===== config.mk =====
export PLATFORM = ihp-sg13g2
export DESIGN_NAME = regfile_write_arbiter
export DESIGN_NICKNAME = d
export VERILOG_FILES = /design/src/rtl/regfile_write_arbiter.sv
export SDC_FILE = /design/constraint.sdc
export NUM_CORES = 1
export LEC_CHECK = 0
export BUFFER_PORTS_ARGS = -buffer_cell sg13g2_buf_1
export CAP_MARGIN = 10
export CORE_MARGIN = 25
export CORE_UTILIZATION = 47
export CTS_BUF_LIST = sg13g2_buf_8 sg13g2_buf_16
export DETAILED_ROUTE_END_ITERATION = 16
export PLACE_DENSITY = 0.8
export SLEW_MARGIN = 20
export SYNTH_ARGS = -nofsm -noshare
export SYNTH_HDL_FRONTEND = slang
export SYNTH_SLANG_ARGS = --single-unit

===== constraint.sdc =====
create_clock -name Clk -period 1.5 [get_ports Clk]
set_input_delay 0.075 -clock Clk [delete_from_list [all_inputs] [get_ports Clk]]
set_output_delay 0.075 -clock Clk [all_outputs]
set_load 0.005 [all_outputs]

===== src/rtl/regfile_write_arbiter.sv =====
// Round-robin owner of the register file write port; zero-sweeps r1..r31 after reset/ClearReq.
// Registered write 1 cycle after acceptance; one grant per cycle, none while sweeping or on ClearReq.
module regfile_write_arbiter #(
  parameter int NUM_REQ = 2,
  parameter int DATA_W  = 32
) (
  input  logic                      Clk,
  input  logic                      Reset,
  input  logic                      ClearReq,
  input  logic [NUM_REQ-1:0]        ReqValid,
  input  logic [5*NUM_REQ-1:0]      ReqReg,
  input  logic [DATA_W*NUM_REQ-1:0] ReqData,
  output logic [NUM_REQ-1:0]        ReqReady,
  output logic                      RegWrite,
  output logic [4:0]                WriteRegister,
  output logic [DATA_W-1:0]         WriteData,
  output logic                      Busy
);

  localparam int PTR_W = (NUM_REQ > 2) ? 2 : 1;

  typedef enum logic {
    CLEAR = 1'b0,
    RUN   = 1'b1
  } arbState_t;

  arbState_t         state;
  arbState_t         stateNext;
  logic [4:0]        clrIdx;
  logic [PTR_W-1:0]  ptr;
  logic [PTR_W-1:0]  ptrNext;

  logic              found;
  logic [PTR_W-1:0]  winner;
  logic [4:0]        selReg;
  logic [DATA_W-1:0] selData;
  logic              grantEn;
  int                scanIdx;

  // Rotating priority scan starting at ptr.
  always_comb begin
    found   = 1'b0;
    winner  = '0;
    selReg  = '0;
    selData = '0;
    scanIdx = 0;
    for (int k = 0; k < NUM_REQ; k++) begin
      scanIdx = int'(ptr) + k;
      if (scanIdx >= NUM_REQ) begin
        scanIdx = scanIdx - NUM_REQ;
      end
      if (!found && ReqValid[scanIdx]) begin
        found   = 1'b1;
        winner  = PTR_W'(scanIdx);
        selReg  = ReqReg[5*scanIdx +: 5];
        selData = ReqData[DATA_W*scanIdx +: DATA_W];
      end
    end
  end

  assign grantEn = (state == RUN) && !ClearReq && found;

  always_comb begin
    ReqReady = '0;
    for (int i = 0; i < NUM_REQ; i++) begin
      ReqReady[i] = grantEn && (winner == PTR_W'(i));
    end
  end

  always_comb begin
    if (winner == PTR_W'(NUM_REQ - 1)) begin
      ptrNext = '0;
    end else begin
      ptrNext = winner + PTR_W'(1);
    end
  end

  assign Busy = (state == CLEAR);

  always_ff @(posedge Clk or posedge Reset) begin
    if (Reset) begin
      state <= CLEAR;
    end else begin
      state <= stateNext;
    end
  end

  always_comb begin
    stateNext = state;
    case (state)
      CLEAR:   if (clrIdx == 5'd31) stateNext = RUN;
      RUN:     if (ClearReq) stateNext = CLEAR;
      default: stateNext = CLEAR;
    endcase
  end

  // Write port datapath; address/data hold when no write is issued.
  always_ff @(posedge Clk or posedge Reset) begin
    if (Reset) begin
      clrIdx        <= 5'd1;
      ptr           <= '0;
      RegWrite      <= 1'b0;
      WriteRegister <= '0;
      WriteData     <= '0;
    end else if (state == CLEAR) begin
      RegWrite      <= 1'b1;
      WriteRegister <= clrIdx;
      WriteData     <= '0;
      if (clrIdx == 5'd31) begin
        clrIdx <= 5'd1;
      end else begin
        clrIdx <= clrIdx + 5'd1;
      end
    end else if (grantEn) begin
      ptr           <= ptrNext;
      RegWrite      <= (selReg != 5'd0);
      WriteRegister <= selReg;
      WriteData     <= selData;
    end else begin
      RegWrite <= 1'b0;
    end
  end

endmodule


==> metrics.cfg, run 1 <==
[synthesis]
ys_seq_area_share_pct=56.9
yosysUniqueCellTypes=21
yosys_warnings=1
ys_seq_elements=45
syn_area_sq_mm=0.00388
syn_nets=297
synthCells=218
avgSynthCellArea_sq_um=17.8

[die]
n_tap_cell=0
core_sq_mm=0.00785
ios=120
dieWidth_microns=141
die_y_microns=141
fp-row-count=23
dieArea_sq_mm=0.0198
start_util_pct=49.4

[power_and_ir_drop]
ir_drop_v=0.00755
p_per_area_mw_per_mm2=662
p_leak_nw=196

[place]
portBuffers=119
post-dp-hpwl_mm=9.09
place.gp.congestion=0.576
place_inst=356

[job]
drv_cap=0

[timing]
max-slew-margin-rel_pct=88.4
fmax_mhz=815
min_period_ns=1.23
rsz0062_at_grt=false
fin_setup_tns_ns=0
finalCritPeriodShare_pct=81.8
report.final.hold_viol_count=0
worst_pin_slew_ns=0.290
slew_viol_final=0
finClkSkew_ns=0.00281
finalSetupViolations=0
drv_fanout=0

[clock_network]
cts.sinks=45
hold_buffers=0
cts_inserted_buffers=9
clk_latency_ns=0.17
path_clk_slew_ns=0.03
cts_resized=0
clockBufferDepth=2
htree_num_levels=3
cts_tree=done
cts_root_buffer=buf_8
cts_setup_buffers=0

[detailed_routing]
wire_per_inst_microns=28.9
vias_per_cell=5.82
drtIter0Drc=154
drc=0
wirelength_mm=10.6
route.vias.total=2141
dr.pass1.iters=4
ant_nets=0

[setup_path]
worstSetupStartpointType=flip-flop
worstPathMaxFanout=8
crit_slowest_cell=dfrbpq_1
endpoint_kind=output pin
critPathMaxStageDelay_ns=0.20
cpMostUsedCell=buf_1
required_ns=1.42
critical_path_class=flip-flop to output pin
cp_data_arrival_time_ns=1.15
crit_chain=nor2b_1 -> nand2_1 -> buf_1 -> buf_1 -> nor2_1 -> buf_1
crit_family=buffers and inverters
critPathBufInv=3

[global_route]
grt_usage_pct=7.29
grt_pass1_vias=2234
grt_max_degree=9
antenna_found_initial=0
grt.overflow.total=0
grt_pass1_wl_mm=15.6

[cells_and_area]
n_antenna_cell=0
final_cell_mix=buf_1 (158), dfrbpq_1 (45), o21ai_1 (41)
drive_gt1_share_pct=2.72
final_common_cell=buf_1
fin_nets=446
multi_input_area_sq_mm=0.00142
area_delta_synth_final_pct=30.0
finalNonFillerCells=368
seq_area_sq_mm=0.00220
fillers=428

[hold_path]
hp-class=input port to flip-flop

[status]
status=completed

## power by group
group / switching, mW / total, mW / internal, mW
clock: 0.291 / 0.738 / 0.446
combinational: 0.360 / 0.603 / 0.244
sequential: 0.0907 / 1.99 / 1.90
total: 0.741 / 3.33 / 2.59
## worst register-to-register path, delay by kind of cell (launching register included)
kind                   cells  stage delay, ns
buffers and inverters      2            0.36
and+or+nand+nor            2            0.25
AOI/OAI and AO/OA          2            0.23
DFF                        1            0.18
## per-layer routing
| layer | track usage (%) | wire [microns] | up-vias | share of wire [%] |
|---|---|---|---|---|
| Metal1 | - | - | 1143 | - |
| Metal2 | 19.9 | 5910 | 957 | 55 |
| Metal3 | 10.4 | 4510 | 41 | 42 |
| Metal4 | 0 | 231 | 0 | 2.2 |
| Metal5 | 0 | 0 | - | 0 |
## area by class of cell
cell class,count,area share [%]
Sequential cell,45,43.7
Multi-Input combinational cell,147,28.3
Timing Repair Buffer,159,22.9
Clock buffer,9,4.21
Inverter,5,0.540
Clock inverter,3,0.324
## path summary, 6_finish.rpt
path	start	to	slack [ns]	cells past startpoint
min	ReqData[33]	WriteData[1]$_DFFE_PP0P_	0.11	3
max	state$_DFF_PP0_	ReqReady[0]	0.27	6
max reg2reg	ptr$_DFFE_PP0P_	WriteData[10]$_DFFE_PP0P_	0.35	6
max in group asynchronous	Reset	WriteData[29]$_DFFE_PP0P_	0.80	4
min in group asynchronous	Reset	WriteData[17]$_DFFE_PP0P_	0.19	2
min reg2reg	WriteRegister[1]$_DFFE_PP0P_	WriteRegister[1]$_DFFE_PP0P_	0.28	2
## cell families after synthesis
group	count (synthesis)	synth area share [%]
buffers and inverters	26	6.41
AO/OA/AOI/OAI	86	22.1
AND/OR/NAND/NOR	57	13.2
XOR/XNOR	4	1.50
flip-flops	45	56.9
## registers in the layout, indices dropped and copies added, names as in the netlist
| signal | count |
|---|---|
| WriteData | 32 |
| clrIdx | 5 |
| state | 1 |
| WriteRegister | 5 |
| RegWrite | 1 |
| ptr | 1 |
## cells in the mapped netlist
library cell / count / share of area [%]
nor2b_1: 3 / 0.70
and2_1: 5 / 1.2
inv_1: 5 / 0.70
nand2b_1: 1 / 0.23
buf_2: 12 / 2.8
or2_1: 1 / 0.23
buf_8: 2 / 1.2
nand4_1: 1 / 0.28
xor2_1: 1 / 0.37
buf_1: 5 / 0.94
nand3_1: 33 / 7.7
dfrbpq_1: 45 / 57
a221oi_1: 1 / 0.37
xnor2_1: 3 / 1.1
a22oi_1: 39 / 11
nand2_1: 8 / 1.5
or4_1: 2 / 0.75
o21ai_1: 41 / 9.6
buf_4: 2 / 0.75
a21oi_1: 5 / 1.2
nor2_1: 3 / 0.56
## metrics by stage
step / util, % / hold slack [ns] / instance area (sq um) / total power [mW] / setup WS (ns)
after CTS: 64.2 / 0.0988 / 5040 / 3.35 / 0.250
after detailed placement: 61.3 / 0.282 / 4810 / 2.61 / 0.366
final: 64.2 / 0.110 / 5040 / 3.33 / 0.272
after global routing: 64.2 / 0.108 / 5040 / 3.49 / 0.110
after floorplan: - / 0.208 / 3880 / 2.38 / 0.432
after global placement: 61.3 / 0.276 / 4810 / 2.59 / 0.423
Power figures use the tool's default switching activity.
==> run 2: changes to the inputs <==
Settings changed: CORE_UTILIZATION 47 to 42, PLACE_DENSITY 0.8 to 0.75.
Clock period 1.5 ns to 1 ns, I/O delays scaled along.
==> run 2 against run 1 <==
Against the previous run:
- final cell count up 0.82%
- clock skew fell by 0.00062 ns
- via count barely moved
- combinational power increased by 69%
- critical endpoint is now WriteData[17]$_DFFE_PP0P_
==> metrics.cfg, run 2 (synthesis results as in run 1) <==
[timing]
report.final.hold_viol_count=0  ; unchanged
slew_viol_final=0  ; unchanged
worst_pin_slew_ns=0.215  ; was 0.290 ns
finalCritPeriodShare_pct=93.0
fmax_mhz=1080
finClkSkew_ns=0.00219  ; was 0.00281 ns
fin_setup_tns_ns=0  ; unchanged
rsz0062_at_grt=false  ; unchanged
min_period_ns=0.930
whs_ns=0.0834  ; was 0.110 ns
finalSetupViolations=0  ; unchanged
worst_slack_ns=0.0699  ; was 0.272 ns
max-slew-margin-rel_pct=91.4  ; was 88.4%
drv_fanout=0  ; unchanged

[cells_and_area]
finalNonFillerCells=371  ; was 368
top_regs=WriteData (32), WriteRegister (5), clrIdx (5)  ; unchanged
n_antenna_cell=0  ; unchanged
area_delta_synth_final_pct=34.9  ; was 30.0%
final_cell_mix=buf_1 (134), dfrbpq_1 (45), o21ai_1 (41)  ; was buf_1 (158), dfrbpq_1 (45), o21ai_1 (41)
utilization_pct=57.9  ; was 64.2%
fin_area_sq_mm=0.00523  ; was 0.00504 sq mm
drive_gt1_share_pct=11.3  ; was 2.72%
fin_nets=449  ; was 446
regMostFlops=WriteData  ; unchanged
final_common_cell=buf_1  ; unchanged
largest_register_ffs=32  ; unchanged

[detailed_routing]
dr.pass1.iters=5  ; was 4
drc=0  ; unchanged
dr_wl_metal4_microns=113  ; was 231 microns
wirelength_mm=10.6  ; about the same
wire_per_inst_microns=28.5  ; was 28.9 microns
drtIter0Drc=179  ; was 154
dr_wl_metal3_mm=4.49  ; was 4.51 mm
vias_per_cell=5.78  ; was 5.82
metal2Wirelength_mm=5.95  ; was 5.91 mm
route.vias.total=2143  ; was 2141
ant_nets=0  ; unchanged

[setup_path]
critical_path_class=flip-flop to flip-flop  ; was flip-flop to output pin
worstPathMaxFanout=8  ; unchanged
worstSetupStartpointType=flip-flop  ; unchanged
endpoint_kind=flip-flop  ; was output pin
cp_data_arrival_time_ns=0.97  ; was 1.15 ns
r2r.worst_path.cells=6  ; unchanged
required_ns=1.04  ; was 1.42 ns

[clock_network]
clk_latency_ns=0.17  ; about the same
htree_num_levels=3  ; unchanged
cts_root_buffer=buf_8  ; unchanged
cts_tree=done  ; unchanged
clockBufferDepth=2  ; unchanged
hold_buffers=0  ; unchanged
path_clk_slew_ns=0.03  ; about the same
cts_inserted_buffers=9  ; unchanged
cts.sinks=45  ; unchanged

[die]
n_tap_cell=0  ; unchanged
core_sq_mm=0.00903  ; was 0.00785 sq mm
start_util_pct=43.0  ; was 49.4%
dieArea_sq_mm=0.0213  ; was 0.0198 sq mm
die_y_microns=146  ; was 141 microns
dieWidth_microns=146  ; was 141 microns
ios=120  ; unchanged
fp-row-count=25  ; was 23

[place]
pre_cts_ws_ns=0.0195  ; was 0.366 ns
portBuffers=119  ; unchanged
place.gp.congestion=0.566  ; was 0.576
post-dp-hpwl_mm=8.91  ; was 9.09 mm
place_area_sq_mm=0.00493  ; was 0.00481 sq mm
place_inst=356  ; unchanged

[global_route]
antenna_found_initial=0  ; unchanged
grt_usage_pct=6.68  ; was 7.29%
grt_pass1_wl_mm=15.6  ; about the same
grt.overflow.total=0  ; unchanged
grt_max_degree=11  ; was 9
grt_pass1_vias=2224  ; was 2234

[hold_path]
hold_depth=3  ; unchanged
hp-class=input port to flip-flop  ; unchanged

[power_and_ir_drop]
p_leak_nw=264  ; was 196 nW
power_mw=5.11  ; was 3.33 mW
ir_drop_v=0.0170  ; was 0.00755 V
p_per_area_mw_per_mm2=977  ; was 662 mW/mm^2

[status]
status=completed  ; unchanged

[job]
drv_cap=0  ; unchanged

==> run 2: path summary, 6_finish.rpt <==
path	to	slack, ns	start
min in group asynchronous	WriteData[22]$_DFFE_PP0P_	0.17	Reset
worst max register to register	WriteData[17]$_DFFE_PP0P_	0.07	ptr$_DFFE_PP0P_
worst min-delay path	WriteData[21]$_DFFE_PP0P_	0.08	ReqData[53]
max in group asynchronous	WriteData[30]$_DFFE_PP0P_	0.54	Reset
worst min register to register	WriteRegister[1]$_DFFE_PP0P_	0.29	WriteRegister[1]$_DFFE_PP0P_
worst max-delay path	WriteData[17]$_DFFE_PP0P_	0.07	ptr$_DFFE_PP0P_
==> run 2: layout make-up <==
type / instances / area [sq um]
fillers: 517 / 3800
flip-flops and latches: 45 / 2200
multi-input cells: 147 / 1440
repair buffers: 162 / 1330
clock buffers: 9 / 212
inverters: 5 / 29.0
clock inverters: 3 / 16.3
==> run 2: routing by layer <==
layer | track usage, % | vias to the layer above | share of wire, %
Metal5 | 0 | - | 0.076
Metal3 | 9.78 | 21 | 43
Metal1 | - | 1150 | -
Metal2 | 17.9 | 970 | 56
Metal4 | 0 | 2 | 1.1
==> run 2: what timing repair did <==
item                       4_1_cts  5_1_grt
setup buffers                    0        2
resized for setup                1       14
hold endpoints to repair         0        0
setup endpoints to repair        1       36
pin swaps                        0        1
==> run 2: worst max-delay path: stages (launching register included) <==
cell and delay [ns]:
dfrbpq_1 0.18, nand2_1 0.05, and2_2 0.15, buf_4 0.13, buf_4 0.12, a22oi_1 0.08
o21ai_1 0.09
==> run 2: power breakdown <==
part / switching (mW) / internal [mW] / total, mW
Sequential: 0.135 / 2.85 / 2.99
Clock: 0.433 / 0.670 / 1.10
Combinational: 0.554 / 0.464 / 1.02
Total: 1.12 / 3.99 / 5.11
==> run 3: changes to the inputs <==
Settings changed: MAX_ROUTING_LAYER set to Metal4.
==> run 3 against run 2 <==
Against the previous run:
- register-to-register slack about the same
- sequential share of layout area unchanged
- power about the same
- worst hold slack improved by 0.0013 ns
- maximum frequency about the same
- die area unchanged
- cell area unchanged
- critical path depth unchanged
- non-clock buffer count unchanged
- critical endpoint unchanged
==> metrics.cfg, run 3 (synthesis results as in run 1) <==
[detailed_routing]
drtIter0Drc=200  ; was 179
wire_per_inst_microns=28.4  ; was 28.5 microns
dr.pass1.iters=4  ; was 5
wirelength_mm=10.6  ; about the same
drc=0  ; unchanged
vias_per_cell=5.77  ; was 5.78
route.vias.total=2142  ; was 2143
ant_nets=0  ; unchanged

[setup_path]
critPathMaxStageDelay_ns=0.18  ; about the same
crit_slowest_cell=dfrbpq_1  ; unchanged
rr_startpoint=ptr$_DFFE_PP0P_  ; unchanged
worstSetupStartpointType=flip-flop  ; unchanged
required_ns=1.04  ; about the same
worstPathMaxFanout=8  ; unchanged
startpoint=ptr$_DFFE_PP0P_  ; unchanged
cp_data_arrival_time_ns=0.97  ; about the same
critical_path_class=flip-flop to flip-flop  ; unchanged
crit_chain=nand2_1 -> and2_2 -> buf_4 -> buf_4 -> a22oi_1 -> o21ai_1  ; unchanged
cpMostUsedCell=buf_4  ; unchanged
endpoint_kind=flip-flop  ; unchanged
crit_family=buffers and inverters  ; unchanged
critPathBufInv=2  ; unchanged

[die]
core_sq_mm=0.00903  ; unchanged
n_tap_cell=0  ; unchanged
dieArea_sq_mm=0.0213  ; unchanged
fp-row-count=25  ; unchanged
dieWidth_microns=146  ; unchanged
start_util_pct=43.0  ; unchanged
ios=120  ; unchanged
die_y_microns=146  ; unchanged

[clock_network]
clockBufferDepth=2  ; unchanged
htree_num_levels=3  ; unchanged
cts_root_buffer=buf_8  ; unchanged
clk_latency_ns=0.17  ; about the same
path_clk_slew_ns=0.03  ; about the same
cts_tree=done  ; unchanged
cts_inserted_buffers=9  ; unchanged
cts.sinks=45  ; unchanged
hold_buffers=0  ; unchanged

[power_and_ir_drop]
power_mw=5.11  ; about the same
p_leak_nw=264  ; unchanged
p_per_area_mw_per_mm2=977  ; about the same
ir_drop_v=0.0168  ; was 0.0170 V

[cells_and_area]
regMostFlops=WriteData  ; unchanged
final_cell_mix=buf_1 (134), dfrbpq_1 (45), o21ai_1 (41)  ; unchanged
drive_gt1_share_pct=11.3  ; unchanged
finalNonFillerCells=371  ; unchanged
fin_area_sq_mm=0.00523  ; unchanged
fin_nets=449  ; unchanged
n_antenna_cell=0  ; unchanged
area_delta_synth_final_pct=34.9  ; unchanged
top_regs=WriteData (32), WriteRegister (5), clrIdx (5)  ; unchanged
fillers=517  ; unchanged
utilization_pct=57.9  ; unchanged
largest_register_ffs=32  ; unchanged
final_common_cell=buf_1  ; unchanged
multi_input_area_sq_mm=0.00144  ; unchanged
seq_area_sq_mm=0.00220  ; unchanged

[place]
place_area_sq_mm=0.00493  ; unchanged
place.gp.congestion=0.707  ; was 0.566
place_inst=356  ; unchanged
portBuffers=119  ; unchanged
pre_cts_ws_ns=0.0195  ; unchanged
post-dp-hpwl_mm=8.91  ; unchanged

[global_route]
grt_max_degree=11  ; unchanged
grt.overflow.total=0  ; unchanged
antenna_found_initial=0  ; unchanged
grt_pass1_vias=2228  ; was 2224
grt_pass1_wl_mm=15.6  ; about the same
grt_usage_pct=9.31  ; was 6.68%

[hold_path]
worstHoldStart=ReqData[53]  ; unchanged
hp-class=input port to flip-flop  ; unchanged

[status]
status=completed  ; unchanged

[timing]
max-slew-margin-rel_pct=91.1  ; was 91.4%
finClkSkew_ns=0.00188  ; was 0.00219 ns
worst_pin_slew_ns=0.224  ; was 0.215 ns
finalSetupViolations=0  ; unchanged
rsz0062_at_grt=false  ; unchanged
min_period_ns=0.930  ; about the same
worst_slack_ns=0.0697  ; was 0.0699 ns
whs_ns=0.0846  ; was 0.0834 ns
drv_fanout=0  ; unchanged
finalCritPeriodShare_pct=93.0  ; about the same
fin_setup_tns_ns=0  ; unchanged
fmax_mhz=1070  ; was 1080 MHz
slew_viol_final=0  ; unchanged
report.final.hold_viol_count=0  ; unchanged

[job]
drv_cap=0  ; unchanged

-- run 3: cell counts in the layout (fill, tap and decap cells not counted) --
Identical to the previous run, type by type.
-- run 3: final cells by class --
| type | count | area share [%] |
|---|---|---|
| clock buffers | 9 | 4.06 |
| repair buffers | 162 | 25.5 |
| multi-input cells | 147 | 27.4 |
| flip-flops and latches | 45 | 42.2 |
| inverters | 5 | 0.555 |
| clock inverters | 3 | 0.312 |
-- run 3: routing by layer --
| metal | track usage [%] | routed length [microns] | vias to the layer above |
|---|---|---|---|
| Metal1 | - | - | 1151 |
| Metal2 | 18.1 | 5930 | 964 |
| Metal4 | 0 | 157 | 0 |
| Metal3 | 9.70 | 4470 | 27 |
| Metal5 | - | 0 | - |
-- run 3: what timing repair did --
item | in CTS | in global routing
pin swaps | 0 | 1
setup buffers | 0 | 2
setup endpoints to repair | 1 | 36
gates resized for setup | 1 | 14
-- run 3: path summary, 6_finish.rpt --
check | end | slack (ns) | cells past startpoint
min in group asynchronous | WriteData[22]$_DFFE_PP0P_ | 0.18 | 2
setup reg to reg | WriteData[17]$_DFFE_PP0P_ | 0.07 | 6
hold reg to reg | WriteRegister[1]$_DFFE_PP0P_ | 0.29 | 2
hold / removal | WriteData[21]$_DFFE_PP0P_ | 0.08 | 3
max in group asynchronous | WriteData[23]$_DFFE_PP0P_ | 0.53 | 3
setup / recovery | WriteData[17]$_DFFE_PP0P_ | 0.07 | 6
-- run 3: report_power, final --
| part | internal, mW | switching, mW | total (mW) |
|---|---|---|---|
| clock | 0.670 | 0.432 | 1.10 |
| combinational | 0.464 | 0.553 | 1.02 |
| sequential | 2.85 | 0.135 | 2.99 |
-- run 3: worst register-to-register path, delay by kind of cell (launching register included) --
kind | cells | stage delay, ns
buffers and inverters | 2 | 0.25
AOI/OAI and AO/OA | 2 | 0.17
DFF | 1 | 0.18
and+or+nand+nor | 2 | 0.20
